[config.mk]
export PLATFORM = ihp-sg13g2
export DESIGN_NAME = wb_stage_pipe
export DESIGN_NICKNAME = d
export VERILOG_FILES = /design/src/rtl/wb_stage_pipe.sv
export SDC_FILE = /design/constraint.sdc
export NUM_CORES = 1
export LEC_CHECK = 0
export ABC_AREA = 1
export BUFFER_PORTS_ARGS = -buffer_cell sg13g2_buf_2
export CORE_UTILIZATION = 49
export CTS_CLUSTER_SIZE = 4
export DETAILED_ROUTE_END_ITERATION = 6
export GPL_ROUTABILITY_DRIVEN = 0
export PLACE_DENSITY = 0.81
export SETUP_SLACK_MARGIN = 0.2
export SLEW_MARGIN = 15
export SYNTH_ARGS = -nofsm -noshare
export SYNTH_HDL_FRONTEND = slang
export SYNTH_SLANG_ARGS = --single-unit
export TNS_END_PERCENT = 1
[constraint.sdc]
create_clock -name clk -period 2.4 [get_ports clk]
set_input_delay 0.48 -clock clk [delete_from_list [all_inputs] [get_ports clk]]
set_output_delay 0.48 -clock clk [all_outputs]
set_load 0.05 [all_outputs]
[src/rtl/wb_stage_pipe.sv]
// wb_stage_pipe: writeback stage with its own MEM/WB register, load-miss hold, sub-word load extract, result select, x0/misalign write gating; WB_RETIRE_CNT_EN enables the retire counter
module wb_stage_pipe #(
    parameter int XLEN       = 32,
    parameter int REG_ADDR_W = 5,
    parameter int OFF_W      = $clog2(XLEN/8)
) (
    input  logic                  clk,
    input  logic                  rst_n,
    input  logic                  validM,
    output logic                  readyM,
    input  logic [XLEN-1:0]       aluResultM,
    input  logic [XLEN-1:0]       pcPlus4M,
    input  logic [XLEN-1:0]       immExtM,
    input  logic [1:0]            resultSrcM,
    input  logic [2:0]            funct3M,
    input  logic                  regWriteM,
    input  logic [REG_ADDR_W-1:0] rdM,
    input  logic                  rdataValid,
    input  logic [XLEN-1:0]       rdata,
    output logic                  regWriteW,
    output logic [REG_ADDR_W-1:0] rdW,
    output logic [XLEN-1:0]       resultW,
    output logic                  misalignW,
    output logic [63:0]           retireCntW
);
    localparam logic [0:0] IDLE = 1'b0;
    localparam logic [0:0] HOLD = 1'b1;
    logic [0:0]            state;
    logic [XLEN-1:0]       alu_q, pc4_q, imm_q;
    logic [1:0]            src_q;
    logic [2:0]            f3_q;
    logic                  we_q;
    logic [REG_ADDR_W-1:0] rd_q;
    logic                  is_load, retire, accept, mis;
    logic [OFF_W-1:0]      off;
    logic [XLEN-1:0]       sh, ld_val;

    assign is_load = src_q == 2'b01;
    assign retire  = (state == HOLD) && (!is_load || rdataValid);
    assign readyM  = (state == IDLE) || retire;
    assign accept  = validM && readyM;
    assign off     = alu_q[OFF_W-1:0];

    // single-entry MEM/WB register; a new capture overrides the retire of the old entry
    always_ff @(posedge clk or negedge rst_n) begin
        if (!rst_n) begin
            state <= IDLE;
            alu_q <= '0;
            pc4_q <= '0;
            imm_q <= '0;
            src_q <= '0;
            f3_q  <= '0;
            we_q  <= 1'b0;
            rd_q  <= '0;
        end else begin
            state <= accept ? HOLD : (retire ? IDLE : state);
            if (accept) begin
                alu_q <= aluResultM;
                pc4_q <= pcPlus4M;
                imm_q <= immExtM;
                src_q <= resultSrcM;
                f3_q  <= funct3M;
                we_q  <= regWriteM;
                rd_q  <= rdM;
            end
        end
    end

    // align the cache word by the byte offset, then extend by load size and detect misalignment
    always_comb begin
        sh     = rdata >> {off, 3'b000};
        ld_val = sh;
        mis    = 1'b0;
        case (f3_q)
            3'b000: ld_val = XLEN'($signed(sh[7:0]));
            3'b100: ld_val = XLEN'(sh[7:0]);
            3'b001: begin
                ld_val = XLEN'($signed(sh[15:0]));
                mis    = off[0];
            end
            3'b101: begin
                ld_val = XLEN'(sh[15:0]);
                mis    = off[0];
            end
            3'b010: begin
                ld_val = XLEN'($signed(sh[31:0]));
                mis    = off[1:0] != 2'b00;
            end
            3'b110: begin
                ld_val = XLEN'(sh[31:0]);
                mis    = off[1:0] != 2'b00;
            end
            3'b011: mis = off != '0;
            default: ld_val = sh;
        endcase
    end

    assign resultW   = src_q == 2'b00 ? alu_q : src_q == 2'b01 ? ld_val : src_q == 2'b10 ? pc4_q : imm_q;
    assign rdW       = rd_q;
    assign misalignW = retire && is_load && mis;
    assign regWriteW = retire && we_q && (rd_q != '0) && !(is_load && mis);

`ifdef WB_RETIRE_CNT_EN
    logic [63:0] cnt;

    // count every retire, including x0 and misaligned ones
    always_ff @(posedge clk or negedge rst_n) begin
        if (!rst_n) cnt <= 64'd0;
        else if (retire) cnt <= cnt + 64'd1;
    end

    assign retireCntW = cnt;
`else
    assign retireCntW = 64'd0;
`endif
endmodule

* Word level (Yosys, flattened, before mapping)
Cells that the tools add are included.
** Storage, ports and cells
- Logic and storage cells :: 44
- Bits in registers :: 108
- Bits of input ports :: 143
- Output and inout bits :: 104
** Operators by class
- Eq/ne operators :: 8
- Bitwise logic cells :: 1
- Shift operators :: 1
- Reduce and logical (&&, ||, !) cells :: 19
- Multiplexer cells :: 7
** Operators by type and width (count)
- 32-bit one-hot mux with 4 select lines :: 1
- 32-bit 2-to-1 mux :: 3
- 32-bit by 5-bit right shift with 32-bit output :: 1
- 3-bit equality test (second input constant) :: 3
- 1-bit logical AND :: 8
- 3-bit by 2-bit equality test with 1-bit output (second input constant) :: 2
- 5-bit nonzero test :: 1
- 2-bit nonzero test :: 2
- 3-bit by 1-bit equality test with 1-bit output (second input constant) :: 1
- 3-bit logical NOT :: 1
- 3-bit OR reduction :: 1
- 2-bit by 1-bit equality test with 1-bit output (second input constant) :: 1
- 2-bit equality test (second input constant) :: 1
- 1-bit logical NOT :: 2
- 2-bit logical NOT :: 1
- 1-bit logical OR :: 2
- 1-bit 2-to-1 mux :: 2
- 1-bit one-hot mux with 2 select lines :: 1
- 2-bit OR reduction :: 1
- 1-bit inverter :: 1

* Longest topological paths before layout
Gate-level depths: netlist of run 1.
- Depth after elaboration :: 7
- Mapped depth :: 11
- Gate-level depth less buffers :: 9

* Worst setup path after synthesis of run 1
OpenSTA, ideal clock, no wires.
- Path type :: input to output
- Start :: input port rdata[31]
- End :: output port resultW[13]
- Path slack :: 0.694 ns
- Cell stages on the path :: 9
- Data required time :: 1.920 ns
- Buffers on the path :: 1
- Data arrival time :: 1.226 ns
- Cells stage by stage :: nand2_1 nand3_1 nand2_1 nor2b_1 nor2b_2 buf_2 nand2_1 nand2_1 nand2_1
** On the way
- Longest elaborated chain between the ends :: 4
** RTL lines
- start, declared :: line 19 : input logic [XLEN-1:0] rdata,
- 32-bit by 5-bit right shift with 32-bit output :: line 71 : sh = rdata >> {off, 3'b000};
- 32-bit one-hot mux with 4 select lines :: line 74 : case (f3_q)
- 32-bit 2-to-1 mux (2 in a row) :: line 98 : assign resultW = src_q == 2'b00 ? alu_q : src_q == 2'b01 ? ld_val : src_q == 2'b10 ? pc4_q : imm_q;
- end, declared :: line 22 : output logic [XLEN-1:0] resultW,
No other way between the ends.

* Final worst setup path of run 1
- Start :: register alu_q[1]
- End :: output port resultW[3]
** On the way
- Longest elaborated chain between the ends :: 4
** RTL lines
- start, declared :: line 29 : logic [XLEN-1:0] alu_q, pc4_q, imm_q;
- start signal, assigned :: line 58 : alu_q <= aluResultM;
- 32-bit by 5-bit right shift with 32-bit output :: line 71
- 32-bit one-hot mux with 4 select lines :: line 74
- 32-bit 2-to-1 mux (2 in a row) :: line 98
No other way between the ends.

==> results.sh, run 1 <==
export IMPL_status="finished with violations"
export IMPL_violations="fanout limit"
export IMPL_hold_start="pc4_q[18]"
export IMPL_fin_crit_sh=0.879
export IMPL_crit_type="register to primary output"
export IMPL_worst_pin_slew_ps=315
export IMPL_cts_tree="built"
export IMPL_min_path_type="register to register"
export IMPL_critPathBufInv=4
export IMPL_antenna_left=0
export IMPL_fin_crit_ps=2110
export IMPL_fin_nets=1101
export IMPL_hold_depth=2
export IMPL_die_y_um=187
export IMPL_synth_compound_area_frac=0.122
export IMPL_synth_top_cells_by_count="123 x nand2_1, 108 x dfrbpq_1, 79 x buf_1"
export IMPL_ios=247
export IMPL_synth_cell_type_count=28
export IMPL_drt_pass1_iter_count=5
export IMPL_drive_gt1_frac=0.232
export IMPL_num_vias=5356
export IMPL_track_usage=0.104
export IMPL_synth_simple_gate_area_frac=0.157
export IMPL_critPathMaxFanout=8
export IMPL_grt_max_degree=17
export IMPL_cp_top_family="buffers and inverters"
export IMPL_coreArea_mm2=0.0224
export IMPL_arrival_ps=1630
export IMPL_maxSlewViolCount=0
export IMPL_syn_to_final_growth_pct=20.3
export IMPL_die_x_um=187
export IMPL_grt_pass1_vias=5588
export IMPL_synth_most_common_cell="nand2_1"
export IMPL_rsz0062_at_grt="yes"
export IMPL_fill_cells=1201
export IMPL_drt_iter0_drc=308
export IMPL_slew_headroom=0.874
export IMPL_port_buffers=182
export IMPL_rr_endpoint="imm_q[11]"
export IMPL_n_antenna_cell=0
export IMPL_holdPathEnd="pc4_q[18]"
export IMPL_fmax_mhz=474
export IMPL_cp_end_kind="primary output"
export IMPL_taps=0
export IMPL_clkSlewWorstSetupHoldPaths_ps=30
export IMPL_yosys_area_top_type="dfrbpq_1"
export IMPL_dieArea_mm2=0.0350
export IMPL_num_rows=39
export IMPL_drv_fanout=1
export IMPL_synthFlopType="dfrbpq_1"
export IMPL_cts_htree_levels=4
export IMPL_synthCells=715
export IMPL_muxShareOfSynthArea=0.120
export IMPL_grt_ovfl_total=0
export IMPL_ctsLongestPathBuffers=2
export IMPL_start_kind="register"
export IMPL_numClockSinks=108
export IMPL_ys_seq_elements=108
export IMPL_ys_seq_area_frac=0.468
export IMPL_r2r_start="src_q[0]"
export IMPL_startpoint="alu_q[1]"
export IMPL_syn_area_mm2=0.0113
export IMPL_irDropWorstVdd_v=0.00975
export IMPL_clkLatencyLatePin_ps=300
export IMPL_clock_root_buffer="buf_8"
export IMPL_timing_reg2reg_setup_slack_ps=800
export IMPL_power_density_mw_per_mm2=393
export IMPL_cpPeakStageDelay_ps=250
export IMPL_initial_core_util=0.506
export IMPL_syn_avg_cell_area_um2=15.8
export IMPL_routed_via_density=5.58
export IMPL_tns_ps=0
export IMPL_wire_per_inst_um=28.8
export IMPL_antenna_found_initial=0
export IMPL_hpwl_um=23400
export IMPL_drc=0
export IMPL_reg2reg_depth=8
export IMPL_max_cap_violations=0
export IMPL_setup_viol=0
export IMPL_critical_path_cell_chain="buf_1 -> inv_2 -> buf_1 -> nor2_1 -> nand2_1 -> o21ai_1 -> a21oi_1 -> a21oi_1 -> buf_2"
export IMPL_yosysWarnings=1
export IMPL_synth_top_cell_area_share=0.468
export IMPL_critical_path_required_ps=1920
export IMPL_slowest_stage="nor2_1"
export IMPL_yosys_area_share_xor_xnor=0
export IMPL_cts_buffers=17
export IMPL_finalHoldViolCount=0
export IMPL_p_leak_nw=630
export IMPL_skew_ps=7.19
export IMPL_grt_first_pass_wirelength_um=40200
export IMPL_fin_util=0.609
export IMPL_synth_comb_area_leader="simple AND/OR/NAND/NOR gates"
export IMPL_cts_hold_buf=0
export IMPL_synth_area_top_cells="dfrbpq_1 47%, mux2_1 12%, nand2_1 7.9%, o21ai_1 6.0%, a21oi_1 5.2%"
export IMPL_drt_wl_total_um=27700
-- flip-flops by register name, indices dropped and copies added (netlist names) --
register	flops
imm_q	32
state	1
src_q	2
we_q	1
rdW	5
f3_q	3
pc4_q	32
alu_q	32
-- power breakdown --
group	switching, mW	total, mW	internal (mW)
clock network	0.508	1.51	1.00
registers	0.0684	2.70	2.63
logic	0.760	1.14	0.378
total	1.34	5.34	4.01
-- how the worst max path moves through the flow --
stage,end,cells past startpoint
2_1_floorplan,resultW[13],9
3_3_place_gp,resultW[30],9
3_5_place_dp,resultW[30],9
4_1_cts,misalignW,7
5_1_grt,resultW[5],9
6_report,resultW[3],9
-- worst register-to-register path: stages (launching register included) --
cell,delay [ps]
dfrbpq_1,210
inv_4,40
nor2_2,170
nand3b_1,200
nand2_2,120
buf_4,150
buf_1,180
buf_1,220
mux2_1,200
-- through the flow --
| stage | worst slack [ps] | cells | hold WS [ps] | power [mW] | instance area, um2 |
|---|---|---|---|---|---|
| after floorplan | 694 | 778 | 269 | 3.53 | 11800 |
| after global placement | 465 | 936 | 280 | 3.82 | 12800 |
| after detailed placement | 416 | 936 | 286 | 3.83 | 12800 |
| after CTS | 212 | 957 | 296 | 5.35 | 13600 |
| after global routing | 130 | 960 | 306 | 5.53 | 13600 |
| final | 290 | 960 | 293 | 5.34 | 13600 |
-- metal layers --
| layer | global-route usage | vias up | wire (um) |
|---|---|---|---|
| Metal5 | 0 | - | 35 |
| Metal3 | 0.166 | 127 | 12300 |
| Metal1 | - | 2798 | - |
| Metal2 | 0.257 | 2427 | 14500 |
| Metal4 | 0.000513 | 4 | 832 |
-- cell usage in the layout (no fill, tap or decap) --
cell type    n
nand2b_1     2
nand3b_1     5
nor2b_1      3
and2_1       1
buf_4        3
nor4_1       1
dfrbpq_1   108
a21o_1       2
a21oi_1     65
inv_1       50
mux2_1      75
buf_16      16
inv_4        1
a22oi_1      6
nand2_2      2
nand2_1    122
nor2_1      59
inv_2        3
buf_1       70
a221oi_1     1
tielo       64
nor2_2       4
buf_2      192
nor3_1       4
nand3_1     24
nor2b_2      1
o21ai_1     75
buf_8        1
-- logic make-up (layout without fill, tap and decap cells) --
group                  after synthesis  after routing
AOI/OAI and AO/OA                  149            149
other                                1             64
buffers and inverters              154            336
DFF                                108            108
and+or+nand+nor                    228            228
muxes                               75             75
-- cell type report --
type	count	area [um2]	share of cell area
clock buffer	17	749	0.0550
clock inverter	4	21.8	0.00160
inverter	50	283	0.0208
multi-input combinational	452	4510	0.331
sequential	108	5290	0.389
tie	64	464	0.0341
timing repair buffer	265	2290	0.168
-- repair_timing --
item                                    CTS  global route
resized for setup                         1             5
endpoints found under the setup margin    4            30
gates cloned                              0             0
pin swaps                                 0             2
setup buffers                             0             3
Note: power is estimated with default switching activity, not from simulation.
==> run 2: changes to the inputs <==
- RECOVER_POWER: default -> 50
==> run 2 against run 1 <==
The flow still finishes with violations (fanout limit). Combinational power about the same. Utilization decreased by 0.14 points. Global-route usage unchanged. Die area unchanged. First-iteration DRC count decreased by 1.6%. Flip-flop and latch count unchanged. Final area decreased by 0.23%. Register-to-register slack got worse by 170 ps. Via count about the same. Sequential power about the same. Critical path depth unchanged. Largest power group unchanged.
==> results.sh, run 2 (synthesis gave the netlist of run 1 again) <==
export IMPL_numClockSinks=108
export IMPL_max_cap_violations=0
export IMPL_drt_pass1_iter_count=5
export IMPL_drt_iter0_drc=303
export IMPL_finalPower_mw=5.34
export IMPL_start_kind="register"
export IMPL_slew_headroom=0.878
export IMPL_fill_cells=1207
export IMPL_num_rows=39
export IMPL_setup_viol=0
export IMPL_seqCellArea_mm2=0.00529
export IMPL_port_buffers=182
export IMPL_clkLatencyLatePin_ps=300
export IMPL_critPathMaxFanout=8
export IMPL_critical_path_required_ps=1920
export IMPL_cts_htree_levels=4
export IMPL_p_leak_nw=630
export IMPL_fmax_mhz=467
export IMPL_fin_area_mm2=0.0136
export IMPL_final_cell_mix="184 x buf_2, 123 x nand2_1, 108 x dfrbpq_1, 79 x buf_1"
export IMPL_num_vias=5353
export IMPL_wire_per_inst_um=28.8
export IMPL_min_path_type="register to register"
export IMPL_cpPeakStageDelay_ps=270
export IMPL_status="finished with violations"
export IMPL_drc=0
export IMPL_cp_end_kind="primary output"
export IMPL_arrival_ps=1660
export IMPL_hold_depth=2
export IMPL_power_density_mw_per_mm2=393
export IMPL_clkSlewWorstSetupHoldPaths_ps=30
export IMPL_ios=247
export IMPL_grt_pass1_vias=5588
export IMPL_irDropWorstVdd_v=0.00620
export IMPL_combPwrFrac=0.212
export IMPL_p_sw_mw=1.34
export IMPL_rsz0062_at_grt="yes"
export IMPL_cts_tree="built"
export IMPL_final_common_cell="buf_2"
export IMPL_initial_core_util=0.506
export IMPL_ctsLongestPathBuffers=2
export IMPL_reg_top3="alu_q (32), imm_q (32), pc4_q (32)"
export IMPL_n_antenna_cell=0
export IMPL_antenna_found_initial=0
export IMPL_routed_via_density=5.58
export IMPL_dieArea_mm2=0.0350
export IMPL_drt_wl_total_um=27700
export IMPL_maxSlewViolCount=0
export IMPL_slowest_stage="nor2_1"
export IMPL_cts_buffers=17
export IMPL_finalHoldViolCount=0
export IMPL_p_clk_frac=0.283
export IMPL_reg2reg_depth=8
export IMPL_p_sw_frac=0.250
export IMPL_die_x_um=187
export IMPL_cts_hold_buf=0
export IMPL_drv_fanout=1
export IMPL_fin_nets=1101
export IMPL_dpl_cell_area_mm2=0.0128
export IMPL_grt_ovfl_total=0
export IMPL_internal_power_mw=4.00
export IMPL_die_y_um=187
export IMPL_multi_input_area_mm2=0.00451
export IMPL_syn_to_final_growth_pct=20.0
export IMPL_violations="fanout limit"
export IMPL_critical_path_cell_chain="inv_1 -> nor2_2 -> inv_1 -> nor2_1 -> nand2_1 -> o21ai_1 -> a21oi_1 -> a21oi_1 -> buf_2"
export IMPL_crit_type="register to primary output"
export IMPL_coreArea_mm2=0.0224
export IMPL_track_usage=0.104
export IMPL_p_seq_frac=0.505
export IMPL_antenna_left=0
export IMPL_dp_cells=936
export IMPL_grt_max_degree=17
export IMPL_hpwl_um=23400
export IMPL_finalNonFillerCells=960
export IMPL_worst_pin_slew_ps=306
export IMPL_drive_gt1_frac=0.221
export IMPL_fin_crit_sh=0.893
export IMPL_taps=0
export IMPL_grt_first_pass_wirelength_um=40200
export IMPL_tns_ps=0
export IMPL_skew_ps=7.26
export IMPL_fin_crit_ps=2140
export IMPL_clock_root_buffer="buf_8"
==> run 2: changes by cell type in the layout (fill, tap and decap cells not counted) <==
| cell | delta |
|---|---|
| buf_1 | +9 |
| buf_2 | -8 |
| buf_4 | -1 |
| inv_1 | +1 |
| inv_4 | -1 |
| nand2_1 | +1 |
| nand2_2 | -1 |
==> run 2: critical path, delay by kind of cell (launching register included) <==
family	cells	cell delay, ps
buffers and inverters	3	400
AND/OR/NAND/NOR	3	570
AO/OA/AOI/OAI	3	200
flip-flops	1	190
==> run 2: power groups by stage <==
stage | registers (mW) | logic (mW) | clock network (mW)
floorplan | 2.71 | 0.821 | 0
global placement | 2.71 | 1.11 | 0
detailed placement | 2.71 | 1.12 | 0
CTS | 2.70 | 1.13 | 1.53
global route | 2.71 | 1.22 | 1.59
finish | 2.69 | 1.13 | 1.51
==> run 2: layer usage <==
layer / routed length (um) / GRT usage
Metal3: 12300 / 0.166
Metal5: 74 / 0
Metal4: 809 / 0.000513
Metal2: 14500 / 0.257
==> run 2: timing repair <==
| action | 4_1_cts | 5_1_grt |
|---|---|---|
| gates cloned | 0 | 0 |
| setup buffers | 0 | 3 |
| resized for setup | 1 | 5 |
| endpoints found under the setup margin | 4 | 30 |
| pin swaps | 0 | 2 |
==> run 2: final cells by class <==
cell class	count	share of cell area
Sequential cell	108	0.390
Inverter	50	0.0204
Multi-Input combinational cell	452	0.332
Timing Repair Buffer	265	0.167
Tie cell	64	0.0342
Clock buffer	17	0.0552
Clock inverter	4	0.00160
==> run 2: metrics by stage <==
step                 util  hold slack [ps]  setup WS (ps)
CTS                 0.607              296            212
detailed placement  0.572              286            416
finish              0.607              293            257
global placement    0.572              280            465
floorplan               -              269            694
global route        0.607              306            109
==> run 2: worst paths after layout <==
| kind | slack (ps) | endpoint | startpoint |
|---|---|---|---|
| max | 260 | resultW[3] | src_q[0] |
| min | 290 | pc4_q[18] | pc4_q[18] |
| max reg2reg | 630 | alu_q[31] | src_q[0] |
| min reg2reg | 290 | pc4_q[18] | pc4_q[18] |
| max in group asynchronous | 1180 | pc4_q[16] | rst_n |
| min in group asynchronous | 530 | imm_q[0] | rst_n |
==> run 3: changes to the inputs <==
- clock period: 2.4 -> 2.3 ns (I/O delays scaled with it)
==> run 3 against run 2 <==
The run still ends with fanout limit unresolved. Die area is the same. Routed wire length shrank 0.84%. Clock power grew 5%. Total power grew 4.6%. Non-clock buffer count grew 10. Setup slack gained 15 ps. Count of clock-buffer cells in the layout is the same. Global-route usage shrank 0.17 points. Highest routed layer is now Metal4.
==> results.sh, run 3 (synthesis gave the netlist of run 1 again) <==
export IMPL_hold_depth=2
export IMPL_fin_util=0.612
export IMPL_reg2reg_depth=8
export IMPL_drv_fanout=1
export IMPL_port_buffers=182
export IMPL_ctsLongestPathBuffers=2
export IMPL_drt_pass1_iter_count=4
export IMPL_cts_buffers=17
export IMPL_cpPeakStageDelay_ps=220
export IMPL_fin_crit_ps=2030
export IMPL_hpwl_um=23100
export IMPL_syn_to_final_growth_pct=21.0
export IMPL_violations="fanout limit"
export IMPL_die_x_um=187
export IMPL_p_clk_frac=0.284
export IMPL_setup_viol=0
export IMPL_irDropWorstVdd_v=0.0104
export IMPL_p_seq_frac=0.504
export IMPL_final_common_cell="buf_2"
export IMPL_dieArea_mm2=0.0350
export IMPL_cts_htree_levels=4
export IMPL_worst_slack_ps=273
export IMPL_coreArea_mm2=0.0224
export IMPL_fmax_mhz=493
export IMPL_cts_hold_buf=0
export IMPL_numClockSinks=108
export IMPL_start_kind="register"
export IMPL_drt_wl_total_um=27400
export IMPL_finalPower_mw=5.58
export IMPL_clkSlewWorstSetupHoldPaths_ps=30
export IMPL_final_cell_mix="187 x buf_2, 123 x nand2_1, 108 x dfrbpq_1, 84 x buf_1"
export IMPL_critical_path_cell_chain="inv_4 -> nor2_1 -> inv_1 -> buf_1 -> nor2_2 -> buf_1 -> a22oi_1 -> nand2_1 -> buf_2"
export IMPL_ios=247
export IMPL_cpMostUsedCell="buf_1"
export IMPL_min_path_type="register to register"
export IMPL_critPathMaxFanout=8
export IMPL_clock_root_buffer="buf_8"
export IMPL_grt_first_pass_wirelength_um=39600
export IMPL_grt_pass1_vias=5605
export IMPL_crit_type="register to primary output"
export IMPL_cp_end_kind="primary output"
export IMPL_power_density_mw_per_mm2=408
export IMPL_maxSlewViolCount=0
export IMPL_timing_reg2reg_setup_slack_ps=640
export IMPL_worst_pin_slew_ps=395
export IMPL_status="finished with violations"
export IMPL_n_antenna_cell=0
export IMPL_drc=0
export IMPL_drive_gt1_frac=0.227
export IMPL_taps=0
export IMPL_antenna_found_initial=0
export IMPL_cts_tree="built"
export IMPL_arrival_ps=1570
export IMPL_p_sw_mw=1.40
export IMPL_grt_max_degree=17
export IMPL_finalHoldViolCount=0
export IMPL_place_ws_ps=392
export IMPL_combPwrFrac=0.212
export IMPL_slew_headroom=0.842
export IMPL_max_cap_violations=0
export IMPL_routed_via_density=5.54
export IMPL_num_vias=5370
export IMPL_initial_core_util=0.506
export IMPL_internal_power_mw=4.19
export IMPL_r2r_start="src_q[0]"
export IMPL_grt_ovfl_total=0
export IMPL_rr_endpoint="alu_q[19]"
export IMPL_slowest_stage="dfrbpq_1"
export IMPL_die_y_um=187
export IMPL_fin_nets=1111
export IMPL_p_sw_frac=0.250
export IMPL_drt_iter0_drc=315
export IMPL_reg_top3="alu_q (32), imm_q (32), pc4_q (32)"
export IMPL_wire_per_inst_um=28.3
export IMPL_rsz0062_at_grt="yes"
export IMPL_holdPathEnd="pc4_q[14]"
export IMPL_skew_ps=10.6
export IMPL_antenna_left=0
export IMPL_fin_crit_sh=0.881
export IMPL_hold_start="pc4_q[14]"
export IMPL_p_leak_nw=631
export IMPL_clkLatencyLatePin_ps=300
export IMPL_num_rows=39
export IMPL_tns_ps=0
export IMPL_critical_path_required_ps=1840
export IMPL_track_usage=0.102
-- run 3: cell count changes in the layout (fill, tap and decap cells not counted), sizes merged --
cell / change
buf: +10
-- run 3: area by class of cell --
class / count / area [um2]
clock buffer: 17 / 749
multi-input combinational: 452 / 4520
sequential: 108 / 5290
tie: 64 / 464
clock inverter: 4 / 21.8
timing repair buffer: 275 / 2360
inverter: 50 / 283
fill: 1184 / 8670
-- run 3: worst max-delay path by stage --
stage	from	to	slack, ps	cells past startpoint
2_1_floorplan	rdata[31]	resultW[13]	630	9
3_3_place_gp	rdata[15]	resultW[8]	440	11
3_5_place_dp	rdata[23]	resultW[20]	390	11
4_1_cts	src_q[0]	resultW[0]	200	9
5_1_grt	src_q[0]	resultW[6]	120	8
6_report	src_q[0]	resultW[1]	270	9
-- run 3: per-stage QoR --
stage	hold WS, ps	instance area (um2)	cells
6_report	293	13700	970
5_1_grt	276	13700	970
4_1_cts	294	13600	962
3_5_place_dp	285	12900	941
3_3_place_gp	280	12900	941
2_1_floorplan	269	11800	778
-- run 3: routing by layer --
metal   track usage  vias up  part of all wire  routed length, um
Metal1            -     2829                 -                  -
Metal2        0.254     2417              0.53              14400
Metal3        0.161      124              0.45              12200
Metal4      0.00205        0             0.029                787
Metal5            0        -                 0                  0
-- run 3: worst max-delay path: cells and delay by family, from the launching register on --
| kind | cells | cell delay, ps |
|---|---|---|
| compound gates | 1 | 70 |
| buf+inv | 5 | 620 |
| flops | 1 | 220 |
| simple gates | 3 | 360 |
-- run 3: power groups by stage --
stage | Sequential, mW | Clock, mW | Combinational [mW]
after floorplan | 2.82 | 0 | 0.857
after global placement | 2.83 | 0 | 1.16
after detailed placement | 2.83 | 0 | 1.17
after CTS | 2.82 | 1.60 | 1.17
after global routing | 2.83 | 1.67 | 1.28
final | 2.81 | 1.58 | 1.19
-- run 3: timing repair --
item	4_1_cts	5_1_grt
endpoints found under the setup margin	17	32
setup buffers	0	8
pin swaps	0	5
gates cloned	0	0
resized for setup	3	11
